## src/rtl/hub75_bcm_driver.sv

```systemverilog
// HUB75 LED matrix driver with binary code modulation.
// Scans one row address at a time and shifts one bit plane per pass
// (SHIFT -> LATCH -> DISPLAY). Each plane is displayed for BASE_TIME << plane cycles.
// Optional build macro HUB75_BRIGHTNESS_EN adds a global brightness input.
// This input shortens the unblanked part of each DISPLAY window.
// The window length itself does not change.
//
// state   | meaning
// IDLE    | one cycle after reset before the first pass
// SHIFT   | COLS+1 two-cycle slots: address column, sample, clock data out
// LATCH   | two cycles: latch strobe + row address update, then strobe low
// DISPLAY | BASE_TIME << plane cycles of panel on-time for the current plane
module hub75_bcm_driver #(
    parameter int COLS          = 64,
    parameter int ROW_ADDR_BITS = 4,
    parameter int BPC           = 3,
    parameter int BASE_TIME     = 8,
    localparam int CW           = $clog2(COLS),
    localparam int PW           = (BPC > 1) ? $clog2(BPC) : 1
) (
    input  logic                     clk,
    input  logic                     rst,
    input  logic [3*BPC-1:0]         rgb_top,
    input  logic [3*BPC-1:0]         rgb_bot,
`ifdef HUB75_BRIGHTNESS_EN
    input  logic [7:0]               brightness,
`endif
    output logic [ROW_ADDR_BITS-1:0] row,
    output logic [CW-1:0]            col,
    output logic [PW-1:0]            plane,
    output logic                     frame_start,
    output logic                     panel_r0,
    output logic                     panel_g0,
    output logic                     panel_b0,
    output logic                     panel_r1,
    output logic                     panel_g1,
    output logic                     panel_b1,
    output logic [ROW_ADDR_BITS-1:0] panel_addr,
    output logic                     panel_sclk,
    output logic                     panel_latch,
    output logic                     panel_blank
);

    localparam int SW  = $clog2(COLS + 1);
    localparam int DW  = $clog2((BASE_TIME << (BPC - 1)) + 1);
    localparam int PRW = DW + 8;

    typedef enum logic [1:0] {IDLE, SHIFT, LATCH, DISPLAY} state_t;

    state_t                   state, nxt_state;
    logic [SW-1:0]            slot, nxt_slot;
    logic                     phase, nxt_phase;
    logic [DW-1:0]            dcnt, nxt_dcnt;
    logic [DW-1:0]            on_cnt, nxt_on;
    logic [DW-1:0]            disp_len, on_len;
    logic [ROW_ADDR_BITS-1:0] nxt_row, nxt_addr;
    logic [PW-1:0]            nxt_plane;
    logic [CW-1:0]            nxt_col;
    logic                     nxt_fs, nxt_sclk, nxt_latch, nxt_blank;
    logic [5:0]               data_q, nxt_data;
    logic [BPC-1:0]           r_t, g_t, b_t, r_b, g_b, b_b;

    assign r_t = rgb_top[3*BPC-1 -: BPC];
    assign g_t = rgb_top[2*BPC-1 -: BPC];
    assign b_t = rgb_top[BPC-1:0];
    assign r_b = rgb_bot[3*BPC-1 -: BPC];
    assign g_b = rgb_bot[2*BPC-1 -: BPC];
    assign b_b = rgb_bot[BPC-1:0];

    assign disp_len = DW'(BASE_TIME) << plane;

    assign {panel_r0, panel_g0, panel_b0, panel_r1, panel_g1, panel_b1} = data_q;

`ifdef HUB75_BRIGHTNESS_EN
    logic [7:0]     bright_q;
    logic [PRW-1:0] on_prod;

    // Brightness is captured on the first latch cycle and held for that pass
    always_ff @(posedge clk) begin
        if (rst)
            bright_q <= '0;
        else if (state == LATCH && !phase)
            bright_q <= brightness;
    end

    // Unblanked part of DISPLAY scaled by brightness/256
    always_comb begin
        on_prod = PRW'(disp_len) * PRW'(bright_q);
        on_len  = DW'(on_prod >> 8);
    end
`else
    assign on_len = disp_len;
`endif

    // Next state, counters and next registered outputs
    always_comb begin
        nxt_state = state;
        nxt_slot  = slot;
        nxt_phase = phase;
        nxt_dcnt  = dcnt;
        nxt_on    = on_cnt;
        nxt_row   = row;
        nxt_plane = plane;
        nxt_data  = data_q;
        nxt_addr  = panel_addr;

        case (state)
            IDLE: begin
                nxt_state = SHIFT;
                nxt_slot  = '0;
                nxt_phase = 1'b0;
            end
            SHIFT: begin
                if (phase) begin
                    // Slot COLS only flushes the last column; nothing new is sampled
                    nxt_data = (slot < SW'(COLS)) ?
                        {r_t[plane], g_t[plane], b_t[plane], r_b[plane], g_b[plane], b_b[plane]} : '0;
                    nxt_phase = 1'b0;
                    if (slot == SW'(COLS)) begin
                        nxt_state = LATCH;
                        nxt_slot  = '0;
                    end else begin
                        nxt_slot = slot + SW'(1);
                    end
                end else begin
                    nxt_phase = 1'b1;
                end
            end
            LATCH: begin
                nxt_data = '0;
                if (phase) begin
                    nxt_phase = 1'b0;
                    nxt_state = DISPLAY;
                    nxt_dcnt  = disp_len - DW'(1);
                    nxt_on    = on_len;
                end else begin
                    nxt_phase = 1'b1;
                end
            end
            DISPLAY: begin
                nxt_data = '0;
                if (on_cnt != '0)
                    nxt_on = on_cnt - DW'(1);
                if (dcnt == '0) begin
                    nxt_state = SHIFT;
                    nxt_slot  = '0;
                    nxt_phase = 1'b0;
                    if (plane == PW'(BPC - 1)) begin
                        nxt_plane = '0;
                        nxt_row   = row + ROW_ADDR_BITS'(1);
                    end else begin
                        nxt_plane = plane + PW'(1);
                    end
                end else begin
                    nxt_dcnt = dcnt - DW'(1);
                end
            end
            default: nxt_state = IDLE;
        endcase

        nxt_col   = '0;
        if (nxt_state == SHIFT)
            nxt_col = (nxt_slot < SW'(COLS)) ? CW'(nxt_slot) : CW'(COLS - 1);
        nxt_sclk  = (nxt_state == SHIFT) && nxt_phase && (nxt_slot != '0);
        nxt_fs    = (nxt_state == SHIFT) && !nxt_phase && (nxt_slot == '0) &&
                    (nxt_row == '0) && (nxt_plane == '0);
        nxt_latch = (nxt_state == LATCH) && !nxt_phase;
        if (nxt_latch)
            nxt_addr = row;
        nxt_blank = !((nxt_state == DISPLAY) && (nxt_on != '0));
    end

    // State, counter and output registers
    always_ff @(posedge clk) begin
        if (rst) begin
            state       <= IDLE;
            slot        <= '0;
            phase       <= 1'b0;
            dcnt        <= '0;
            on_cnt      <= '0;
            row         <= '0;
            plane       <= '0;
            col         <= '0;
            frame_start <= 1'b0;
            data_q      <= '0;
            panel_addr  <= '0;
            panel_sclk  <= 1'b0;
            panel_latch <= 1'b0;
            panel_blank <= 1'b1;
        end else begin
            state       <= nxt_state;
            slot        <= nxt_slot;
            phase       <= nxt_phase;
            dcnt        <= nxt_dcnt;
            on_cnt      <= nxt_on;
            row         <= nxt_row;
            plane       <= nxt_plane;
            col         <= nxt_col;
            frame_start <= nxt_fs;
            data_q      <= nxt_data;
            panel_addr  <= nxt_addr;
            panel_sclk  <= nxt_sclk;
            panel_latch <= nxt_latch;
            panel_blank <= nxt_blank;
        end
    end

endmodule

```

## config.mk

```make
export PLATFORM = ihp-sg13g2
export DESIGN_NAME = hub75_bcm_driver
export DESIGN_NICKNAME = d
export VERILOG_FILES = /design/src/rtl/hub75_bcm_driver.sv
export SDC_FILE = /design/constraint.sdc
export NUM_CORES = 1
export LEC_CHECK = 0
export BUFFER_PORTS_ARGS = -buffer_cell sg13g2_buf_2
export CORE_ASPECT_RATIO = 1.4
export CORE_MARGIN = 35
export CORE_UTILIZATION = 30
export DETAILED_ROUTE_END_ITERATION = 8
export GPL_TIMING_DRIVEN = 0
export PLACE_DENSITY = 0.5
export SLEW_MARGIN = 20
export SYNTH_ARGS = -nofsm -noshare
export SYNTH_HDL_FRONTEND = slang
export SYNTH_SLANG_ARGS = --single-unit
```

## constraint.sdc

```tcl
create_clock -name clk -period 1.9 [get_ports clk]
set_input_delay 0.19 -clock clk [delete_from_list [all_inputs] [get_ports clk]]
set_output_delay 0.19 -clock clk [all_outputs]
set_load 0.01 [all_outputs]
```

==> flow_metrics.py, run 1 <==
metrics = {
    "run_status": {
        "status": "finished clean",
    },
    "power": {
        "sw_frac_of_total": 0.150,
        "total_leakage_power_nw": 632,
        "p_sw_w": 0.000309,
        "combPwrFrac": 0.043,
        "p_seq_frac": 0.667,
        "pwr-share-clk": 0.289,
        "p_per_area_mw_per_mm2": 342,
        "vdd_drop_max_mv": 3.58,
        "intPower_w": 0.00175,
    },
    "worst_setup_path": {
        "arrival_ns": 1.66,
        "cp_max_fo": 8,
        "worstSetupPathType": "register to register",
        "worstSetupEndpointType": "register",
        "crit_slowest_cell": "nor3_1",
        "cp_slowest_stage_delay_ns": 0.41,
        "startpoint_type": "register",
        "crit_chain": "buf_8 > buf_2 > buf_1 > nand2b_1 > buf_1 > nor3_1 > a22oi_1 > nor2_1",
        "crit_required_ns": 1.95,
        "cp_top_family": "simple AND/OR/NAND/NOR gates",
        "cp_common_cell": "buf_1",
        "cp.buffers_inverters": 4,
    },
    "timing": {
        "rsz0062_at_grt": "no",
        "finalCritPeriodShare": 0.844,
        "slew_violations": 0,
        "skew_ns": 0.00216,
        "fin_crit_ns": 1.60,
        "finalSetupTns_ns": 0,
        "worst_slew_pin_slew_ns": 0.465,
        "setup_ws_ns": 0.296,
        "relSlewSlack": 0.815,
        "finalHoldViolations": 0,
        "fmax_ghz": 0.623,
        "finalSetupViolations": 0,
        "drv_fanout": 0,
    },
    "yosys": {
        "yosys_warnings": 1,
        "yosysUniqueCellTypes": 36,
        "ys_ff_latch": 48,
        "syn_inst": 323,
        "postSynthAreaPerCell_um2": 15.3,
        "ys_seq_area_frac": 0.476,
        "syn_area_mm2": 0.00494,
    },
    "cts": {
        "htree_levels": 3,
        "root_buffer": "buf_8",
        "cts_setup_buffers": 0,
        "cts_hold_buf": 0,
        "ctsLongestPathBuffers": 2,
        "cts.sinks": 48,
        "cts_buffers": 9,
        "cts_resized": 0,
        "cts_tree": "built",
        "insertion_delay_ns": 0.18,
        "clk_pin_slew_worst_paths_ns": 0.03,
    },
    "floorplanning": {
        "tapCellCount": 0,
        "std_cell_rows": 39,
        "coreArea_mm2": 0.0159,
        "initial_core_util": 0.310,
        "fp.dieH_um": 222,
        "io_pins": 46,
        "die_area_mm2": 0.0396,
        "die_w_um": 178,
    },
    "place": {
        "place.gp.congestion": 0.529,
        "io_buffers": 45,
        "dpl_cell_area_mm2": 0.00582,
        "dp_hpwl_um": 9530,
        "pre_cts_ws_ns": 0.293,
    },
    "drt": {
        "wl_per_cell_um": 27.0,
        "vias_per_cell": 6.00,
        "drt_wl_total_um": 11900,
        "final_antenna_net_count": 0,
        "drtIter0Drc": 153,
        "drc_errors": 0,
        "dr_total_vias": 2654,
        "first_pass_iters": 4,
    },
    "global_route": {
        "grt_pass1_wl_um": 18100,
        "antenna_found_initial": 0,
        "grt_pass1_vias": 2590,
        "grt-ovfl-total": 0,
        "grt_usage": 0.0418,
        "grt_max_degree": 9,
    },
    "cells_and_area": {
        "final_cell_area_mm2": 0.00603,
        "final_nets": 464,
        "syn_to_final_growth_pct": 22.1,
        "regArea_mm2": 0.00235,
        "diodes": 0,
        "layout-drive-gt1-share": 0.154,
        "fill_cells": 1061,
        "multi_input_area_mm2": 0.00239,
    },
    "flow_run": {
        "maxCapViolCount": 0,
    },
    "min_path": {
        "hold_class": "input port to register",
    },
}
flip-flops by register name, indices dropped and copies added, names as in the netlist:
signal       cells
state            2
col              6
frame_start      1
data_q           6
panel_blank      1
slot             7
dcnt             6
panel_addr       4
phase            1
panel_sclk       1
on_cnt           6
row              4
plane            2
panel_latch      1
power by group through the flow:
stage	Combinational, W	Sequential, W	Clock (W)
floorplan	0.0000492	0.00139	0
detailed placement	0.0000887	0.00139	0
global route	0.000101	0.00138	0.000657
finish	0.0000894	0.00138	0.000597
global placement	0.0000835	0.00139	0
CTS	0.0000889	0.00138	0.000620
worst register-to-register path, stage delays in order (launching register included):
cell and delay [ns]:
dfrbpq_1 0.19, buf_8 0.09, buf_2 0.08, buf_1 0.16, nand2b_1 0.15, buf_1 0.19, nor3_1 0.41, a22oi_1 0.14
nor2_1 0.08
path summary, 6_finish.rpt:
| check | start | end | slack (ns) | cells after the start |
|---|---|---|---|---|
| worst max-delay path | state[0] | data_q[5] | 0.30 | 8 |
| worst min-delay path | rst | panel_sclk | 0.22 | 3 |
| worst max register to register | state[0] | data_q[5] | 0.30 | 8 |
| worst min register to register | panel_addr[1] | panel_addr[1] | 0.30 | 2 |
layer usage:
layer | global-route usage | wire (um) | vias up | share of wire
Metal5 | 0 | 0 | - | 0
Metal4 | 0 | 337 | 0 | 0.028
Metal3 | 0.0634 | 5130 | 69 | 0.43
Metal2 | 0.108 | 6470 | 1209 | 0.54
Metal1 | - | - | 1376 | -
synth_stat cells (all sizes together):
cell type,count,share of area
a22oi,13,0.029
nor4,4,0.011
xnor2,1,0.0029
nand4,8,0.018
dfrbpq,48,0.48
or3,3,0.0077
and4,3,0.0088
buf,16,0.028
tiehi,1,0.0015
a21o,3,0.0077
o21ai,23,0.042
a21oi,38,0.070
nor2,37,0.054
and2,4,0.0074
nand2b,8,0.016
nand2,30,0.045
nand3b,4,0.010
nor2b,17,0.031
or2,6,0.011
nand3,13,0.024
xor2,3,0.0088
and3,2,0.0051
inv,8,0.0092
mux2,4,0.015
or4,3,0.0092
a221oi,4,0.012
nor3,19,0.039
kinds of logic after synthesis:
kind of cell	Yosys count	synth area share
and+or+nand+nor	161	0.298
AOI/OAI and AO/OA	81	0.160
DFF	48	0.476
buffers and inverters	24	0.0375
xor gates and xnor gates	4	0.0118
muxes	4	0.0151
other	1	0.00147
through the flow:
stage          hold slack, ns  total power (W)   util  cells
5_1_grt                 0.223          0.00213  0.379    442
2_1_floorplan           0.289          0.00144      -    370
3_3_place_gp            0.287          0.00147  0.357    415
3_5_place_dp            0.290          0.00148  0.365    433
4_1_cts                 0.218          0.00209  0.379    442
6_report                0.225          0.00206  0.379    442
layout by cell type, fill, tap and decap left out, types with 2 or more instances in the layout:
cell type	count
or2_1	6
or4_1	2
and2_1	4
nand2_1	29
a21o_1	3
nand2b_1	7
buf_8	10
mux2_1	3
nor4_1	3
nand3_1	13
nand3b_1	4
dfrbpq_1	48
buf_1	29
a22oi_1	13
xor2_1	3
nor3_2	3
nor3_1	16
a221oi_1	4
a21oi_1	38
and4_1	3
nor2_1	37
nand4_1	8
nor2b_1	17
tiehi	48
inv_1	7
buf_2	49
o21ai_1	23
or3_1	3
and3_1	2
final cells by class:
class / instances / area share
buffer: 16 / 0.0232
sequential: 48 / 0.390
timing repair buffer: 63 / 0.0894
tie: 48 / 0.0578
multi-input combinational: 250 / 0.397
inverter: 8 / 0.00752
clock buffer: 9 / 0.0352
(Power assumes the default switching activity.)
==> run 2: changes to the inputs <==
==> constraint.sdc (replaced) <==
create_clock -name clk -period 1.6 [get_ports clk]
set_input_delay 0.16 -clock clk [delete_from_list [all_inputs] [get_ports clk]]
set_output_delay 0.16 -clock clk [all_outputs]
set_load 0.01 [all_outputs]
==> run 2 against run 1 <==
Via count fell by 0.98%. Hold slack got worse by 0.029 ns. Clock-buffer cell count did not move. Clock skew barely moved. Core utilization rose by 0.27 points. Clock power rose by 18%. Cell count rose by 0.45%. Maximum frequency rose by 9.1%. Highest routed layer unchanged. Routed wire length fell by 0.35%. Largest power group unchanged. Cell area rose by 0.72%. Power rose by 19%.
==> flow_metrics.py, run 2 (synthesis gave the netlist of run 1 again) <==
metrics = {
    "cts": {
        "cts_buffers": 9,
        "htree_levels": 3,
        "ctsLongestPathBuffers": 2,
        "cts_hold_buf": 0,
        "cts_tree": "built",
        "clk_pin_slew_worst_paths_ns": 0.03,
        "root_buffer": "buf_8",
        "insertion_delay_ns": 0.18,
        "cts.sinks": 48,
    },
    "worst_setup_path": {
        "arrival_ns": 1.52,
        "reg2reg_from": "dcnt[0]",
        "crit_required_ns": 1.65,
        "reg2reg_depth": 5,
        "cp_max_fo": 7,
        "ff2ff_setup_slack_ns": 0.13,
        "worstSetupPathType": "register to register",
        "r2r-end": "frame_start",
        "startpoint_type": "register",
        "worstSetupEndpointType": "register",
    },
    "place": {
        "place.gp.congestion": 0.529,
        "io_buffers": 45,
        "post-place-cells": 433,
        "dpl_cell_area_mm2": 0.00582,
        "dp_hpwl_um": 9530,
    },
    "drt": {
        "drtIter0Drc": 160,
        "wl_metal2_um": 6020,
        "final_antenna_net_count": 0,
        "wl_per_cell_um": 26.8,
        "metal4_length_um": 724,
        "vias_per_cell": 5.92,
        "wl_metal3_um": 5160,
        "first_pass_iters": 4,
        "drc_errors": 0,
        "drt_wl_total_um": 11900,
        "dr_total_vias": 2628,
    },
    "timing": {
        "whs_ns": 0.196,
        "finalHoldViolations": 0,
        "fmax_ghz": 0.680,
        "relSlewSlack": 0.840,
        "finalSetupViolations": 0,
        "worst_slew_pin_slew_ns": 0.400,
        "finalCritPeriodShare": 0.919,
        "fin_crit_ns": 1.47,
        "drv_fanout": 0,
        "rsz0062_at_grt": "no",
        "skew_ns": 0.00203,
        "slew_violations": 0,
    },
    "global_route": {
        "grtUsagemetal2": 0.108,
        "grt_usage": 0.0418,
        "grt_util_metal4": 0,
        "grt_pass1_wl_um": 18100,
        "grt-busiest-layer": "Metal2",
        "antenna_found_initial": 0,
        "grt_max_degree": 9,
        "grt_pass1_vias": 2590,
        "grt-ovfl-total": 0,
        "grtUsagemetal3": 0.0634,
    },
    "cells_and_area": {
        "syn_to_final_growth_pct": 23.0,
        "fill_cells": 1056,
        "diodes": 0,
        "final_cell_area_mm2": 0.00607,
        "largest-register": "slot",
        "largest_reg_flops": 7,
        "instances_no_fill": 444,
        "final_cell_mix": "buf_2 (50), dfrbpq_1 (48), tiehi (48), a21oi_1 (38), nor2_1 (37)",
        "layout-drive-gt1-share": 0.167,
        "final_nets": 466,
        "layout_commonest_cell": "buf_2",
    },
    "min_path": {
        "hold_end": "panel_sclk",
        "min_from": "rst",
        "hold_class": "input port to register",
        "min_path_cells": 3,
    },
    "floorplanning": {
        "coreArea_mm2": 0.0159,
        "initial_core_util": 0.310,
        "io_pins": 46,
        "fp.dieH_um": 222,
        "die_w_um": 178,
        "tapCellCount": 0,
        "die_area_mm2": 0.0396,
        "std_cell_rows": 39,
    },
    "power": {
        "vdd_drop_max_mv": 13.3,
        "p_per_area_mw_per_mm2": 403,
        "total_leakage_power_nw": 630,
    },
    "flow_run": {
        "maxCapViolCount": 0,
    },
    "run_status": {
        "status": "finished clean",
    },
}
-- run 2: changes by cell type in the layout (fill, tap and decap cells not counted) --
| cell | before | now |
|---|---|---|
| nor2b_1 | 17 | 15 |
| nor2b_2 | 0 | 2 |
| buf_2 | 49 | 50 |
| buf_4 | 0 | 1 |
| nand2b_1 | 7 | 6 |
| nand2b_2 | 1 | 2 |
| nor3_1 | 16 | 15 |
| nor3_2 | 3 | 4 |
-- run 2: power by group --
group / internal, W / total [W] / switching, W
sequential: 0.00163 / 0.00163 / 0.00000351
combinational: 0.0000412 / 0.000110 / 0.0000683
clock: 0.000413 / 0.000703 / 0.000290
-- run 2: worst max-delay path, stage by stage, from the launching register on --
cell and delay (ns):
dfrbpq_1 0.24, or4_2 0.32, nor3_2 0.24, o21ai_1 0.13
a221oi_1 0.21, and4_1 0.20
-- run 2: metrics by stage --
step	utilization	setup slack [ns]	power, W	setup TNS [ns]
2_1_floorplan	-	0.350	0.00171	0
3_3_place_gp	0.357	0.0668	0.00175	0
3_5_place_dp	0.365	-0.00733	0.00175	-0.00733
4_1_cts	0.379	0.0715	0.00248	0
5_1_grt	0.381	0.00608	0.00254	0
6_report	0.381	0.130	0.00245	0
-- run 2: how the worst max path moves through the flow --
stage,startpoint,endpoint,slack [ns],cells after the start
after floorplan,dcnt[0],frame_start,0.35,5
after global placement,dcnt[0],col[1],0.07,5
after detailed placement,state[0],data_q[5],-0.007,8
after CTS,dcnt[0],col[1],0.07,5
after global routing,plane[0],data_q[5],0.006,9
final,dcnt[0],frame_start,0.13,5
-- run 2: what timing repair did --
action | 4_1_cts | 5_1_grt
gates resized for setup | 1 | 4
setup endpoints to repair | 6 | 11
pin swaps | 0 | 1
setup buffers | 0 | 2
-- run 2: routing by layer --
layer	vias to the layer above	share of wire
Metal5	-	0
Metal4	0	0.061
Metal3	79	0.43
Metal2	1168	0.51
Metal1	1381	-
-- run 2: layout make-up --
type                    count  area [um^2]  area share
inverters                   8         45.4     0.00747
clock buffers               9          212      0.0350
repair buffers             65          562      0.0926
tie cells                  48          348      0.0574
plain buffers              16          140      0.0230
flip-flops and latches     48         2350       0.387
multi-input cells         250         2410       0.397
